### src/rtl/dma_pkg.sv
// dma_pkg: shared FSM state encoding and default address step for the DMA transfer controller
package dma_pkg;
  localparam int ADDR_STEP_DEF = 4;
  typedef enum logic [2:0] {IDLE, RD_ADDR, RD_DATA, WR, WR_RESP, DONE} dma_state_t;
endpackage

### src/rtl/edge_detect_rise.sv
// edge_detect_rise: registered one-cycle pulse on each rising edge of d (ports: clk, rst, d, pulse)
module edge_detect_rise (
  input  logic clk,
  input  logic rst,
  input  logic d,
  output logic pulse
);
  logic d_q;
  always_ff @(posedge clk or posedge rst)
    if (rst) begin
      d_q <= 1'b0;
      pulse <= 1'b0;
    end else begin
      d_q <= d;
      pulse <= d & ~d_q;
    end
endmodule

### src/rtl/dma_xfer_ctrl.sv
// dma_xfer_ctrl: single-outstanding word-copy DMA over AXI4-Lite (ports: clk/rst, register-block src/dst/len/start, AXI ar/r/aw/w/b master channels, busy/done status)
module dma_xfer_ctrl
  import dma_pkg::*;
#(
  parameter int ADDR_STEP = ADDR_STEP_DEF,
  parameter int CNT_W = 32
) (
  input  logic        clk,
  input  logic        rst,
  input  logic [31:0] i_src_addr,
  input  logic [31:0] i_dst_addr,
  input  logic [31:0] i_len,
  input  logic        i_ctrl_start,
  output logic [31:0] m_araddr,
  output logic        m_arvalid,
  input  logic        m_arready,
  input  logic [31:0] m_rdata,
  input  logic        m_rvalid,
  output logic        m_rready,
  output logic [31:0] m_awaddr,
  output logic        m_awvalid,
  input  logic        m_awready,
  output logic [31:0] m_wdata,
  output logic        m_wvalid,
  input  logic        m_wready,
  input  logic        m_bvalid,
  output logic        m_bready,
  output logic        o_busy,
  output logic        o_status_done
);
  dma_state_t state, next_state;
  logic start, go, idle_like, zero_len, aw_ok, w_ok, aw_done, w_done;
  logic [31:0] src_q, dst_q, buf_q;
  logic [CNT_W-1:0] rem_q;
  edge_detect_rise u_edge (.clk(clk), .rst(rst), .d(i_ctrl_start), .pulse(start));
  assign idle_like = state == IDLE || state == DONE;
  assign go = start && idle_like;
  assign zero_len = CNT_W'(i_len) == '0;
  assign aw_ok = aw_done || m_awready;
  assign w_ok = w_done || m_wready;
  always_ff @(posedge clk or posedge rst)
    if (rst) state <= IDLE;
    else state <= next_state;
  always_comb begin
    next_state = state;
    case (state)
      IDLE, DONE: if (start) next_state = zero_len ? DONE : RD_ADDR;
      RD_ADDR: if (m_arready) next_state = RD_DATA;
      RD_DATA: if (m_rvalid) next_state = WR;
      WR: if (aw_ok && w_ok) next_state = WR_RESP;
      WR_RESP: if (m_bvalid) next_state = rem_q == CNT_W'(1) ? DONE : RD_ADDR;
      default: next_state = IDLE;
    endcase
  end
  always_comb begin
    m_arvalid = state == RD_ADDR;
    m_rready = state == RD_DATA;
    m_awvalid = state == WR && !aw_done;
    m_wvalid = state == WR && !w_done;
    m_bready = state == WR_RESP;
    o_busy = !idle_like;
    o_status_done = state == DONE;
    m_araddr = src_q;
    m_awaddr = dst_q;
    m_wdata = buf_q;
  end
  always_ff @(posedge clk or posedge rst)
    if (rst) begin
      src_q <= '0;
      dst_q <= '0;
      buf_q <= '0;
      rem_q <= '0;
      aw_done <= 1'b0;
      w_done <= 1'b0;
    end else begin
      if (go) begin
        src_q <= i_src_addr;
        dst_q <= i_dst_addr;
        rem_q <= CNT_W'(i_len);
      end
      if (state == RD_DATA && m_rvalid) buf_q <= m_rdata;
      aw_done <= state == WR && !(aw_ok && w_ok) && aw_ok;
      w_done <= state == WR && !(aw_ok && w_ok) && w_ok;
      if (state == WR_RESP && m_bvalid) begin
        src_q <= src_q + 32'(ADDR_STEP);
        dst_q <= dst_q + 32'(ADDR_STEP);
        rem_q <= rem_q - CNT_W'(1);
      end
    end
endmodule
### config.mk
export PLATFORM = ihp-sg13g2
export DESIGN_NAME = dma_xfer_ctrl
export DESIGN_NICKNAME = d
export VERILOG_FILES = /design/src/rtl/dma_pkg.sv /design/src/rtl/edge_detect_rise.sv /design/src/rtl/dma_xfer_ctrl.sv
export SDC_FILE = /design/constraint.sdc
export NUM_CORES = 1
export LEC_CHECK = 0
export BUFFER_PORTS_ARGS = -buffer_cell sg13g2_buf_4
export CORE_ASPECT_RATIO = 1.1
export CORE_MARGIN = 18
export CORE_UTILIZATION = 45
export DETAILED_ROUTE_END_ITERATION = 8
export GPL_TIMING_DRIVEN = 0
export MAX_ROUTING_LAYER = Metal4
export PLACE_DENSITY = 0.76
export SLEW_MARGIN = 20
export SYNTH_ARGS = -nofsm -noshare
export SYNTH_HDL_FRONTEND = slang
export SYNTH_HIERARCHICAL = 1
export SYNTH_SLANG_ARGS = --single-unit
### constraint.sdc
create_clock -name clk -period 3 [get_ports clk]
set_clock_uncertainty 0.05 [all_clocks]
set_input_delay 0.15 -clock clk [delete_from_list [all_inputs] [get_ports clk]]
set_output_delay 0.15 -clock clk [all_outputs]
set_load 0.005 [all_outputs]
### ihp-sg13g2_excerpts/config.mk
# Excerpt of ihp-sg13g2/config.mk
# The design's config.mk overrides what is set with ?=.
export DONT_USE_CELLS += \
sg13g2_lgcp_1 \
sg13g2_sighold \
sg13g2_slgcp_1 \
sg13g2_dfrbp_2
export IO_PLACER_V ?= Metal2
export IO_PLACER_H ?= Metal3
export CORE_MARGIN ?= 17.5
export PLACE_DENSITY ?= 0.65
export MIN_ROUTING_LAYER    ?= Metal2
export MAX_ROUTING_LAYER    ?= Metal5
### ihp-sg13g2_excerpts/tech.lef
# Excerpt of ihp-sg13g2/lef/sg13g2_tech.lef
LAYER Metal1
  TYPE ROUTING ;
  DIRECTION HORIZONTAL ;
  PITCH 0.42 ;
  WIDTH 0.16 ;
END Metal1
LAYER Metal2
  TYPE ROUTING ;
  DIRECTION VERTICAL ;
  PITCH 0.48 ;
  WIDTH 0.20 ;
END Metal2
LAYER Metal3
  TYPE ROUTING ;
  DIRECTION HORIZONTAL ;
  PITCH 0.42 ;
  WIDTH 0.20 ;
END Metal3
LAYER Metal4
  TYPE ROUTING ;
  DIRECTION VERTICAL ;
  PITCH 0.48 ;
  WIDTH 0.20 ;
END Metal4
LAYER Metal5
  TYPE ROUTING ;
  DIRECTION HORIZONTAL ;
  PITCH 0.42 ;
  WIDTH 0.20 ;
END Metal5
# Excerpt of ihp-sg13g2/lef/sg13g2_stdcell.lef
SITE CoreSite
  CLASS CORE ;
  SIZE 0.48 BY 3.78 ;
END CoreSite
### ihp-sg13g2_excerpts/setRC.tcl
# Excerpt of ihp-sg13g2/setRC.tcl
# Resistance in kohm and capacitance in pF, per um of wire. Final timing uses extracted values instead.
set_layer_rc -layer Metal2 -resistance 2.53519E-03 -capacitance 1.69121E-04
set_layer_rc -layer Metal3 -resistance 1.54329E-03 -capacitance 1.82832E-04
set_layer_rc -layer Metal4 -resistance 6.31424E-04 -capacitance 1.66454E-04
set_layer_rc -layer Metal5 -resistance 6.84051E-04 -capacitance 8.57431E-05
set_wire_rc -signal -resistance 2.07259E-03 -capacitance 1.73072E-04
set_wire_rc -clock -resistance 2.48603E-03 -capacitance 1.44812E-04
### ihp-sg13g2_excerpts/cells.lib
/* Excerpt of the cell library that the flow read, with its values unchanged. Cells: for some kinds
   of gate, the type with the most instances after synthesis (run 1). Some cells of the worst setup
   path after synthesis (run 1) are included. Delay tables are given for some arcs of that path. Of
   an arc's conditions, only those that set its delay on the path are kept. Everything else is left
   out. */
/* ihp-sg13g2/lib/sg13g2_stdcell_typ_1p20V_25C.lib */
library (sg13g2_stdcell_typ_1p20V_25C) {
  delay_model : table_lookup;
  capacitive_load_unit (1,pf);
  leakage_power_unit : "1pW";
  time_unit : "1ns";
  voltage_unit : "1V";
  nom_temperature : 25;
  nom_voltage : 1.2;
  operating_conditions (sg13g2_stdcell_typ_1p20V_25C) {
    process : 1;
    temperature : 25;
    voltage : 1.2;
  }
  lu_table_template (TIMING_DELAY_7x7ds1) {
    variable_1 : input_net_transition;
    variable_2 : total_output_net_capacitance;
  }
  cell (sg13g2_buf_8) {
    area : 23.5872;
    pin (X) {
      direction : "output";
      function : "A";
      max_capacitance : 2.4;
      timing () {
        related_pin : "A";
        timing_sense : positive_unate;
        timing_type : combinational;
        cell_rise (TIMING_DELAY_7x7ds1) {
          index_1 ("0.0186, 0.0966, 0.174, 0.3294, 0.6408, 1.263, 2.5074");
          index_2 ("0.001, 0.1872, 0.312, 0.5184, 0.864, 1.44, 2.4");
          values ( \
            "0.0558704, 0.128711, 0.172578, 0.244419, 0.365035, 0.565099, 0.898737", \
            "0.0936785, 0.167695, 0.211413, 0.283443, 0.403843, 0.604508, 0.938082", \
            "0.118276, 0.194256, 0.23788, 0.309986, 0.430223, 0.630608, 0.964049", \
            "0.153844, 0.234287, 0.277558, 0.348997, 0.468887, 0.668695, 1.00243", \
            "0.202884, 0.292883, 0.335451, 0.406911, 0.526009, 0.725633, 1.05896", \
            "0.269509, 0.377137, 0.419155, 0.489546, 0.608051, 0.806617, 1.13888", \
            "0.359444, 0.487487, 0.536873, 0.606497, 0.725066, 0.923544, 1.25452" \
          );
        }
      }
    }
    pin (A) {
      direction : "input";
      capacitance : 0.00856578;
    }
  }
  cell (sg13g2_dfrbpq_1) {
    area : 48.9888;
    cell_leakage_power : 510.516;
    pin (Q) {
      direction : "output";
      function : "IQ";
      max_capacitance : 0.3;
    }
    pin (CLK) {
      direction : "input";
      capacitance : 0.00276968;
    }
    pin (D) {
      direction : "input";
      capacitance : 0.00141962;
    }
    pin (RESET_B) {
      direction : "input";
      capacitance : 0.00508666;
    }
    ff (IQ,IQN) {
      clear : "RESET_B'";
      clocked_on : "CLK";
      next_state : "D";
    }
  }
  cell (sg13g2_nand2_1) {
    area : 7.2576;
    cell_leakage_power : 81.2456;
    pin (Y) {
      direction : "output";
      function : "!(A*B)";
      max_capacitance : 0.3;
    }
    pin (A) {
      direction : "input";
      capacitance : 0.00288593;
    }
    pin (B) {
      direction : "input";
      capacitance : 0.00297812;
    }
  }
  cell (sg13g2_nand4_1) {
    area : 10.8864;
    pin (Y) {
      direction : "output";
      function : "!(A*B*C*D)";
      max_capacitance : 0.3;
      timing () {
        related_pin : "B";
        timing_sense : negative_unate;
        timing_type : combinational;
        cell_fall (TIMING_DELAY_7x7ds1) {
          index_1 ("0.0186, 0.0966, 0.174, 0.3294, 0.6408, 1.263, 2.5074");
          index_2 ("0.001, 0.0234, 0.039, 0.0648, 0.108, 0.18, 0.3");
          values ( \
            "0.0712232, 0.249198, 0.371532, 0.573904, 0.912287, 1.4768, 2.41725", \
            "0.0971045, 0.281225, 0.404159, 0.607289, 0.945852, 1.51009, 2.45048", \
            "0.115536, 0.311595, 0.435433, 0.638403, 0.97753, 1.54208, 2.48256", \
            "0.142168, 0.366828, 0.495835, 0.701153, 1.0408, 1.60588, 2.54714", \
            "0.179651, 0.458491, 0.602686, 0.821321, 1.16821, 1.73442, 2.67545", \
            "0.235331, 0.597597, 0.774187, 1.02576, 1.4034, 1.98936, 2.93715", \
            "0.322433, 0.80121, 1.02814, 1.34115, 1.78887, 2.44142, 3.4374" \
          );
        }
      }
    }
    pin (A) {
      direction : "input";
      capacitance : 0.00287103;
    }
    pin (B) {
      direction : "input";
      capacitance : 0.00301034;
    }
    pin (C) {
      direction : "input";
      capacitance : 0.00302907;
    }
    pin (D) {
      direction : "input";
      capacitance : 0.00299934;
    }
  }
  cell (sg13g2_nor2_1) {
    area : 7.2576;
    cell_leakage_power : 82.9235;
    pin (Y) {
      direction : "output";
      function : "!(A+B)";
      max_capacitance : 0.3;
    }
    pin (A) {
      direction : "input";
      capacitance : 0.00304068;
    }
    pin (B) {
      direction : "input";
      capacitance : 0.00291906;
    }
  }
  cell (sg13g2_o21ai_1) {
    area : 9.072;
    cell_leakage_power : 126.64;
    pin (Y) {
      direction : "output";
      function : "!((A1+A2)*B1)";
      max_capacitance : 0.3;
      timing () {
        related_pin : "B1";
        timing_sense : negative_unate;
        timing_type : combinational;
        when : "(!A1 * A2)";
        cell_fall (TIMING_DELAY_7x7ds1) {
          index_1 ("0.0186, 0.0966, 0.174, 0.3294, 0.6408, 1.263, 2.5074");
          index_2 ("0.001, 0.0234, 0.039, 0.0648, 0.108, 0.18, 0.3");
          values ( \
            "0.0305325, 0.125421, 0.189685, 0.295857, 0.473533, 0.769475, 1.2627", \
            "0.0513187, 0.164905, 0.230136, 0.336448, 0.514298, 0.81075, 1.30396", \
            "0.0623565, 0.198658, 0.268314, 0.376429, 0.554242, 0.850408, 1.34397", \
            "0.0764785, 0.250706, 0.332275, 0.450627, 0.633447, 0.929889, 1.42266", \
            "0.0946925, 0.325776, 0.429484, 0.57201, 0.778373, 1.08925, 1.58432", \
            "0.116567, 0.429012, 0.565673, 0.750947, 1.00547, 1.36629, 1.89842", \
            "0.139551, 0.558188, 0.747135, 0.995308, 1.33004, 1.78661, 2.42144" \
          );
        }
      }
    }
    pin (A1) {
      direction : "input";
      capacitance : 0.00337155;
    }
    pin (A2) {
      direction : "input";
      capacitance : 0.0033406;
    }
    pin (B1) {
      direction : "input";
      capacitance : 0.00320963;
    }
  }
}
Cells and area after synthesis (run 1), for the excerpt's cell types
{"lib_cell": "dfrbpq_1", "count": 135, "total_area_um2": 6613.5}
{"lib_cell": "nand2_1", "count": 90, "total_area_um2": 653.2}
{"lib_cell": "o21ai_1", "count": 70, "total_area_um2": 635.0}
{"lib_cell": "nor2_1", "count": 50, "total_area_um2": 362.9}
{"lib_cell": "nand4_1", "count": 33, "total_area_um2": 359.3}
{"lib_cell": "buf_8", "count": 11, "total_area_um2": 259.5}
{"lib_cell": "types not in the excerpt (30)", "count": 467, "total_area_um2": 5111.8}
{"lib_cell": "total", "count": 856, "total_area_um2": 13995.1}

Slew, load and delay along the worst setup path after synthesis (run 1)
Ideal clock, no wire load.
{"block": "synth_path_start", "path_kind": "reg-to-reg", "launch_clock_arrival_ns": 0.0000}
{"lib_cell": "dfrbpq_1", "arc": "CLK->Q", "edges": "rise->rise", "input_slew_ns": 0.0000, "output_load_pF": 0.0137, "arc_delay_ns": 0.1843}
{"lib_cell": "buf_8", "arc": "A->X", "edges": "rise->rise", "input_slew_ns": 0.0659, "output_load_pF": 0.0201, "arc_delay_ns": 0.0864}
{"lib_cell": "nand4_1", "arc": "C->Y", "edges": "rise->fall", "input_slew_ns": 0.0258, "output_load_pF": 0.0168, "arc_delay_ns": 0.2075}
{"lib_cell": "nor4_2", "arc": "B->Y", "edges": "fall->rise", "input_slew_ns": 0.2190, "output_load_pF": 0.0087, "arc_delay_ns": 0.2030}
{"lib_cell": "buf_8", "arc": "A->X", "edges": "rise->rise", "input_slew_ns": 0.1475, "output_load_pF": 0.0336, "arc_delay_ns": 0.1230}
{"lib_cell": "nand4_1", "arc": "B->Y", "edges": "rise->fall", "input_slew_ns": 0.0358, "output_load_pF": 0.0072, "arc_delay_ns": 0.1267}
{"lib_cell": "mux2_1", "arc": "S->X", "edges": "fall->rise", "input_slew_ns": 0.1234, "output_load_pF": 0.0033, "arc_delay_ns": 0.1632}
{"lib_cell": "o21ai_1", "arc": "B1->Y", "edges": "rise->fall", "input_slew_ns": 0.0334, "output_load_pF": 0.0014, "arc_delay_ns": 0.0364}
{"block": "synth_capture", "t_arrival_ns": 1.1303, "required_ns": 2.8289, "setup_slack_ns": 1.6986}

==> out/qor.yml, run 1 <==
die-width_um: 204
dr.pass1.iters: 5
post_cts.repair.setup_buffers: 0
holdPathEnd: "rem_q[30]$_DFFE_PP0P_"
vias: 8605
root_buffer: "buf_8"
grt_first_pass_wirelength_um: 67900
nWellTaps: 0
setup_violations: 0
antenna_cells: 0
path_cells: "buf_4, buf_1, xnor2_1, and3_1, buf_2, buf_4, buf_1, buf_2, buf_1, nand2_1, nand3_1, dlygate4sd3_1"
status: "finished, violations left"
critical_path_class: "reg -> reg"
slew_headroom: 0.872
ant_nets: 0
finalPower_mw: 9.03
cp.required_ns: 3.20
finish.instance_area_um2: 21600
ff2ff_path_depth: 12
area_delta_synth_final_pct: 54.3
chipHeight_um: 221
end_kind: "register"
grtUsageTotal: 0.188
violations: "fanout limit"
ctsHoldBuffers: 132
fmax_mhz: 413
syn-num-nets: 992
dr_wl_metal3_um: 20500
initial_core_util: 0.460
synth.distinct_cells: 36
overflow: 0
min_path_cells: 4
first_iter_violations: 741
std_cell_rows: 48
wl_metal2_um: 23100
grt_max_degree: 17
ir_drop_mv: 12.6
critPathLaunchType: "register"
dpl_cell_area_um2: 17900
cp_max_fo: 8
h-tree-depth: 5
finalSetupTns_ns: 0
fanout_violations: 1
place.port_buffers: 238
dp_hpwl_um: 33200
reg2reg_slack_ns: 0.58
yosysTopAreaCellShare: 0.473
rsz0062_at_grt: "false"
cts_sinks: 135
gp_congestion: 0.740
fin_crit_ns: 2.42
slew_viol_final: 0
cts_buffer_depth: 3
path_clk_slew_ns: 0.03
drc_errors: 0
min_from: "i_len[30]"
insertion_delay_ns: 0.37
synth_top_area_cell: "dfrbpq_1"
coreArea_um2: 30400
fin_nets: 1474
synth_seq_cells: 135
cp_data_arrival_time_ns: 2.62
fin_crit_sh: 0.808
cts_buffers: 49
antenna_found_initial: 0
yosysWarningCount: 4
via_per_inst: 6.41
syn_area_um2: 14000
finalHoldViolCount: 0
fillers: 1327
worst_pin_slew_ns: 0.321
worst_r2r_endpoint: "m_araddr[14]$_DFFE_PP0P_"
power_density_nw_per_um2: 418
synth_cells: 856
dieArea_um2: 45100
postLayoutCoreUtil: 0.710
wl_um: 46000
cts_resized: 0
cpMostUsedCell: "buf_1"
wl_per_cell_um: 34.2
wl_metal4_um: 2370
drive_gt1_frac: 0.261
io_pins: 239
grt_pass1_vias: 8710
cap_violations: 0
synth.avg_cell_area_um2: 16.4
synthFlopType: "dfrbpq_1"
cts_tree: "done"
cpPeakStageDelay_ns: 0.37
synth_area_leaders: "dfrbpq_1, mux2_1, nand2_1, o21ai_1, nand3_1"
reg2reg_from: "state[0]$_DFFE_PP0P_"
min_path_type: "in -> reg"
synth_seq_area_share: 0.473
leakagePower_nw: 770
cp_slowest_cell: "dlygate4sd3_1"
[sequential cells by signal, indices dropped and copies added (netlist names)]
signal	count
aw_done	1
m_araddr	32
m_awaddr	32
m_wdata	32
rem_q	32
state	3
u_edge/d_q	1
u_edge/pulse	1
w_done	1
[layout by cell type (no fill, tap or decap), types with 4 or more instances in the layout]
cell	Yosys	final
inv_1	49	56
dfrbpq_1	135	135
a22oi_1	30	30
mux2_1	49	49
dlygate4sd3_1	0	132
nor2b_1	9	9
nor4_1	28	28
o21ai_1	70	70
buf_16	0	16
nor2_1	50	50
nand4_1	33	33
and4_1	10	10
a21oi_1	24	24
a221oi_1	11	11
nor3_1	33	33
nand3_1	52	52
a21o_1	13	13
and3_1	12	12
or4_1	13	13
nand2_1	90	90
nor3_2	4	4
buf_2	24	24
or2_1	8	8
buf_4	8	246
nand2b_1	12	12
nor4_2	7	7
or3_1	11	11
and2_1	18	18
buf_8	11	44
buf_1	25	86
[metrics by stage]
step,std cells,hold slack (ns),setup WS (ns)
after floorplan,856,0.132,0.320
after global placement,1094,0.180,-0.732
after detailed placement,1155,0.181,0.952
after CTS,1343,0.00284,0.640
after global routing,1343,0.00988,0.442
final,1343,0.0243,0.576
[logic make-up after synthesis]
| kind of cell | Yosys count | synth area share |
|---|---|---|
| simple gates | 401 | 0.275 |
| buf+inv | 117 | 0.0744 |
| flops | 135 | 0.473 |
| compound gates | 148 | 0.107 |
| mux | 50 | 0.0650 |
| xor+xnor | 5 | 0.00519 |
[critical path: cells and delay by family, from the launching register on]
family / cells / cell delay (ns)
xor+xnor: 1 / 0.22
simple gates: 3 / 0.36
buf+inv: 8 / 1.52
flops: 1 / 0.18
[synth_stat cells (7+ instances only)]
| cell | n |
|---|---|
| and2_1 | 18 |
| nand3_1 | 52 |
| buf_4 | 8 |
| nand4_1 | 33 |
| buf_2 | 24 |
| nor2b_1 | 9 |
| inv_1 | 49 |
| or2_1 | 8 |
| nor4_1 | 28 |
| or3_1 | 11 |
| a21oi_1 | 24 |
| nor4_2 | 7 |
| buf_8 | 11 |
| nand2b_1 | 12 |
| mux2_1 | 49 |
| or4_1 | 13 |
| buf_1 | 25 |
| and3_1 | 12 |
| a221oi_1 | 11 |
| dfrbpq_1 | 135 |
| nor3_1 | 33 |
| nand2_1 | 90 |
| and4_1 | 10 |
| a22oi_1 | 30 |
| a21o_1 | 13 |
| nor2_1 | 50 |
| o21ai_1 | 70 |
[per-layer routing]
metal,GRT usage,up-vias,part of all wire
Metal5,-,-,0
Metal4,0.0103,0,0.052
Metal3,0.207,338,0.45
Metal2,0.340,4118,0.50
Metal1,-,4149,-
[worst max path at each step]
stage,from,endpoint,slack [ns],cells after the start
6_report,state[0]$_DFFE_PP0P_,m_araddr[14]$_DFFE_PP0P_,0.58,12
5_1_grt,state[0]$_DFFE_PP0P_,m_araddr[14]$_DFFE_PP0P_,0.44,12
4_1_cts,state[0]$_DFFE_PP0P_,m_araddr[14]$_DFFE_PP0P_,0.64,12
3_5_place_dp,state[0]$_DFFE_PP0P_,rem_q[19]$_DFFE_PP0P_,0.95,10
3_3_place_gp,rst,m_awaddr[15]$_DFFE_PP0P_,-0.73,2
2_1_floorplan,rst,aw_done$_DFF_PP0_,0.32,1
[power breakdown]
part           total (mW)  internal [mW]  switching [mW]
clock network        2.29           1.59           0.699
logic                2.64           1.48            1.17
registers            4.10           3.57           0.526
[cell type report]
| class | instances | area (um2) | share of cell area |
|---|---|---|---|
| Clock inverter | 7 | 38.1 | 0.00176 |
| Sequential cell | 135 | 6610 | 0.306 |
| Buffer | 68 | 775 | 0.0359 |
| Inverter | 49 | 267 | 0.0124 |
| Multi-Input combinational cell | 604 | 6340 | 0.294 |
| Clock buffer | 49 | 1500 | 0.0697 |
| Timing Repair Buffer | 431 | 6050 | 0.280 |
No activity file was read; power rests on OpenSTA's default activity.
==> inputs of run 2 (changes only) <==
Settings changed: PLACE_DENSITY 0.76 to 0.78.
Clock period 3 ns to 2 ns, I/O delays scaled along.
==> out/qor.yml, run 2 (synthesis results as in run 1) <==
status: "finished, violations left"  # unchanged
violations: "fanout limit"  # unchanged
critPathBufInv: 7  # was 8
cts_sinks: 135  # unchanged
p_int_mw: 9.96  # was 6.63 mW
reg2reg_from: "state[0]$_DFFE_PP0P_"  # unchanged
antenna_cells: 0  # unchanged
worst_pin_slew_ns: 0.361  # was 0.321 ns
initial_core_util: 0.460  # unchanged
critPathLaunch: "state[0]$_DFFE_PP0P_"  # unchanged
setup_violations: 0  # unchanged
grt_use_metal2: 0.355  # was 0.340
grtUsageTotal: 0.196  # was 0.188
coreArea_um2: 30400  # unchanged
chipHeight_um: 221  # unchanged
min_path_type: "in -> reg"  # unchanged
fin_crit_ns: 1.90  # was 2.42 ns
first_iter_violations: 731  # was 741
dieArea_um2: 45100  # unchanged
overflow: 0  # unchanged
cp_data_arrival_time_ns: 2.09  # was 2.62 ns
seq_power_share: 0.453  # was 0.454
h-tree-depth: 5  # unchanged
die-width_um: 204  # unchanged
fin_crit_sh: 0.948  # was 0.808
ant_nets: 0  # unchanged
cpPeakStageDelay_ns: 0.20  # was 0.37 ns
leakagePower_nw: 770  # about the same
wl_metal4_um: 3870  # was 2370 um
dr_wl_metal3_um: 20400  # was 20500 um
finalSetupTns_ns: 0  # unchanged
reg2reg_slack_ns: 0.10  # was 0.58 ns
gp_congestion: 0.741  # was 0.740
dr.pass1.iters: 5  # unchanged
wl_per_cell_um: 35.7  # was 34.2 um
grt_pass1_vias: 8759  # was 8710
wl_metal2_um: 23700  # was 23100 um
via_per_inst: 6.50  # was 6.41
nWellTaps: 0  # unchanged
finalHoldViolCount: 0  # unchanged
io_pins: 239  # unchanged
wl_um: 48000  # was 46000 um
vias: 8746  # was 8605
power_density_nw_per_um2: 630  # was 418 nW/um2
rsz0062_at_grt: "false"  # unchanged
grt_first_pass_wirelength_um: 70800  # was 67900 um
fanout_violations: 1  # unchanged
cts_buffer_depth: 3  # unchanged
cp_slowest_cell: "buf_1"  # was dlygate4sd3_1
place.port_buffers: 238  # unchanged
holdWs_ns: 0.140  # was 0.0243 ns
critical_path_class: "reg -> reg"  # unchanged
slew_viol_final: 0  # unchanged
fmax_mhz: 528  # was 413 MHz
antenna_found_initial: 0  # unchanged
path_cells: "buf_4, buf_1, nor2b_2, buf_4, nand2_2, buf_2, buf_1, buf_1, buf_2, nor4_1, o21ai_1"  # was buf_4, buf_1, xnor2_1, and3_1, buf_2, buf_4, buf_1, buf_2, buf_1, nand2_1, nand3_1, dlygate4sd3_1
cts_tree: "done"  # unchanged
mostFrequentLayoutCells: "buf_4, dfrbpq_1, dlygate4sd3_1"  # unchanged
drc_errors: 0  # unchanged
std_cell_rows: 48  # unchanged
ir_drop_mv: 11.2  # was 12.6 mV
critical_path.top_delay_family: "buffers and inverters"  # unchanged
p_clk_frac: 0.254  # was 0.253
cp.required_ns: 2.19  # was 3.20 ns
fillers: 1315  # was 1327
mostFrequentLayoutCell: "buf_4"  # unchanged
swShare: 0.270  # was 0.265
grtUsagemetal3: 0.208  # was 0.207
cts_buffers: 49  # unchanged
insertion_delay_ns: 0.37  # about the same
cp_max_fo: 8  # unchanged
path_clk_slew_ns: 0.03  # about the same
finalPower_mw: 13.6  # was 9.03 mW
cap_violations: 0  # unchanged
end_kind: "register"  # unchanged
drive_gt1_frac: 0.273  # was 0.261
fin_nets: 1476  # was 1474
area_delta_synth_final_pct: 54.8  # was 54.3%
cpMostUsedCell: "buf_1"  # unchanged
grt_max_degree: 17  # unchanged
p_switching_mw: 3.68  # was 2.39 mW
grt_use_metal4: 0.0229  # was 0.0103
min_from: "m_rvalid"  # was i_len[30]
busiest_layer: "Metal2"  # unchanged
root_buffer: "buf_8"  # unchanged
critPathLaunchType: "register"  # unchanged
slew_headroom: 0.856  # was 0.872
combinationalPowerShare: 0.293  # about the same
dp_hpwl_um: 33800  # was 33200 um
[run 2: changes by cell type in the layout (fill, tap and decap cells not counted)]
cell | before | now
inv_2 | 0 | 1
buf_2 | 24 | 39
dlygate4sd3_1 | 132 | 134
inv_1 | 56 | 55
buf_1 | 86 | 70
buf_4 | 246 | 247
[run 2: repair_timing]
action / CTS / global route
setup buffers: 0 / 1
hold endpoints to repair: 135 / 0
pin swaps: 0 / 1
gates cloned: 0 / 0
resized for setup: 5 / 12
hold buffers: 134 / 0
endpoints found under the setup margin: 16 / 68
[run 2: through the flow]
| stage | utilization | worst slack, ns | area, um2 | std cells |
|---|---|---|---|---|
| floorplan | - | 0.480 | 14000 | 856 |
| global placement | 0.574 | -0.106 | 17500 | 1094 |
| detailed placement | 0.589 | -0.182 | 17900 | 1154 |
| CTS | 0.712 | 0.00628 | 21600 | 1344 |
| global route | 0.713 | 0.00131 | 21700 | 1345 |
| finish | 0.713 | 0.105 | 21700 | 1345 |
[run 2: layout make-up]
type | count | area [um2] | area share
buffer | 68 | 775 | 0.0358
clock buffer | 49 | 1500 | 0.0694
clock inverter | 7 | 38.1 | 0.00176
inverter | 49 | 269 | 0.0124
multi-input combinational | 604 | 6340 | 0.293
sequential | 135 | 6610 | 0.305
timing repair buffer | 433 | 6120 | 0.283
[run 2: worst min-delay path, cell delays in order]
cell     delay (ns)
buf_4          0.06
nand2_1        0.07
nor2_1         0.14
mux2_1         0.16
[run 2: final timing paths]
path | end | depth (start not counted)
max in group asynchronous | m_araddr[12]$_DFFE_PP0P_ | 7
worst min-delay path | m_wdata[15]$_DFFE_PP0P_ | 4
worst max register to register | m_awaddr[24]$_DFFE_PP0P_ | 11
worst max-delay path | m_awaddr[24]$_DFFE_PP0P_ | 11
min in group asynchronous | u_edge/d_q$_DFF_PP0_ | 3
worst min register to register | u_edge/pulse$_DFF_PP0_ | 1
[run 2: per-layer routing]
metal   share of wire  vias to the layer above
Metal1              -                     4153
Metal2           0.49                     4138
Metal3           0.43                      455
Metal4          0.081                        0
Metal5              0                        -
[run 2: power groups by stage]
stage | logic (mW) | clock network, mW | registers [mW]
after CTS | 3.91 | 3.41 | 6.11
after detailed placement | 3.69 | 0 | 6.11
after global placement | 3.54 | 0 | 6.08
after global routing | 4.32 | 3.59 | 6.28
after floorplan | 1.74 | 0 | 5.94
final | 4.00 | 3.46 | 6.18
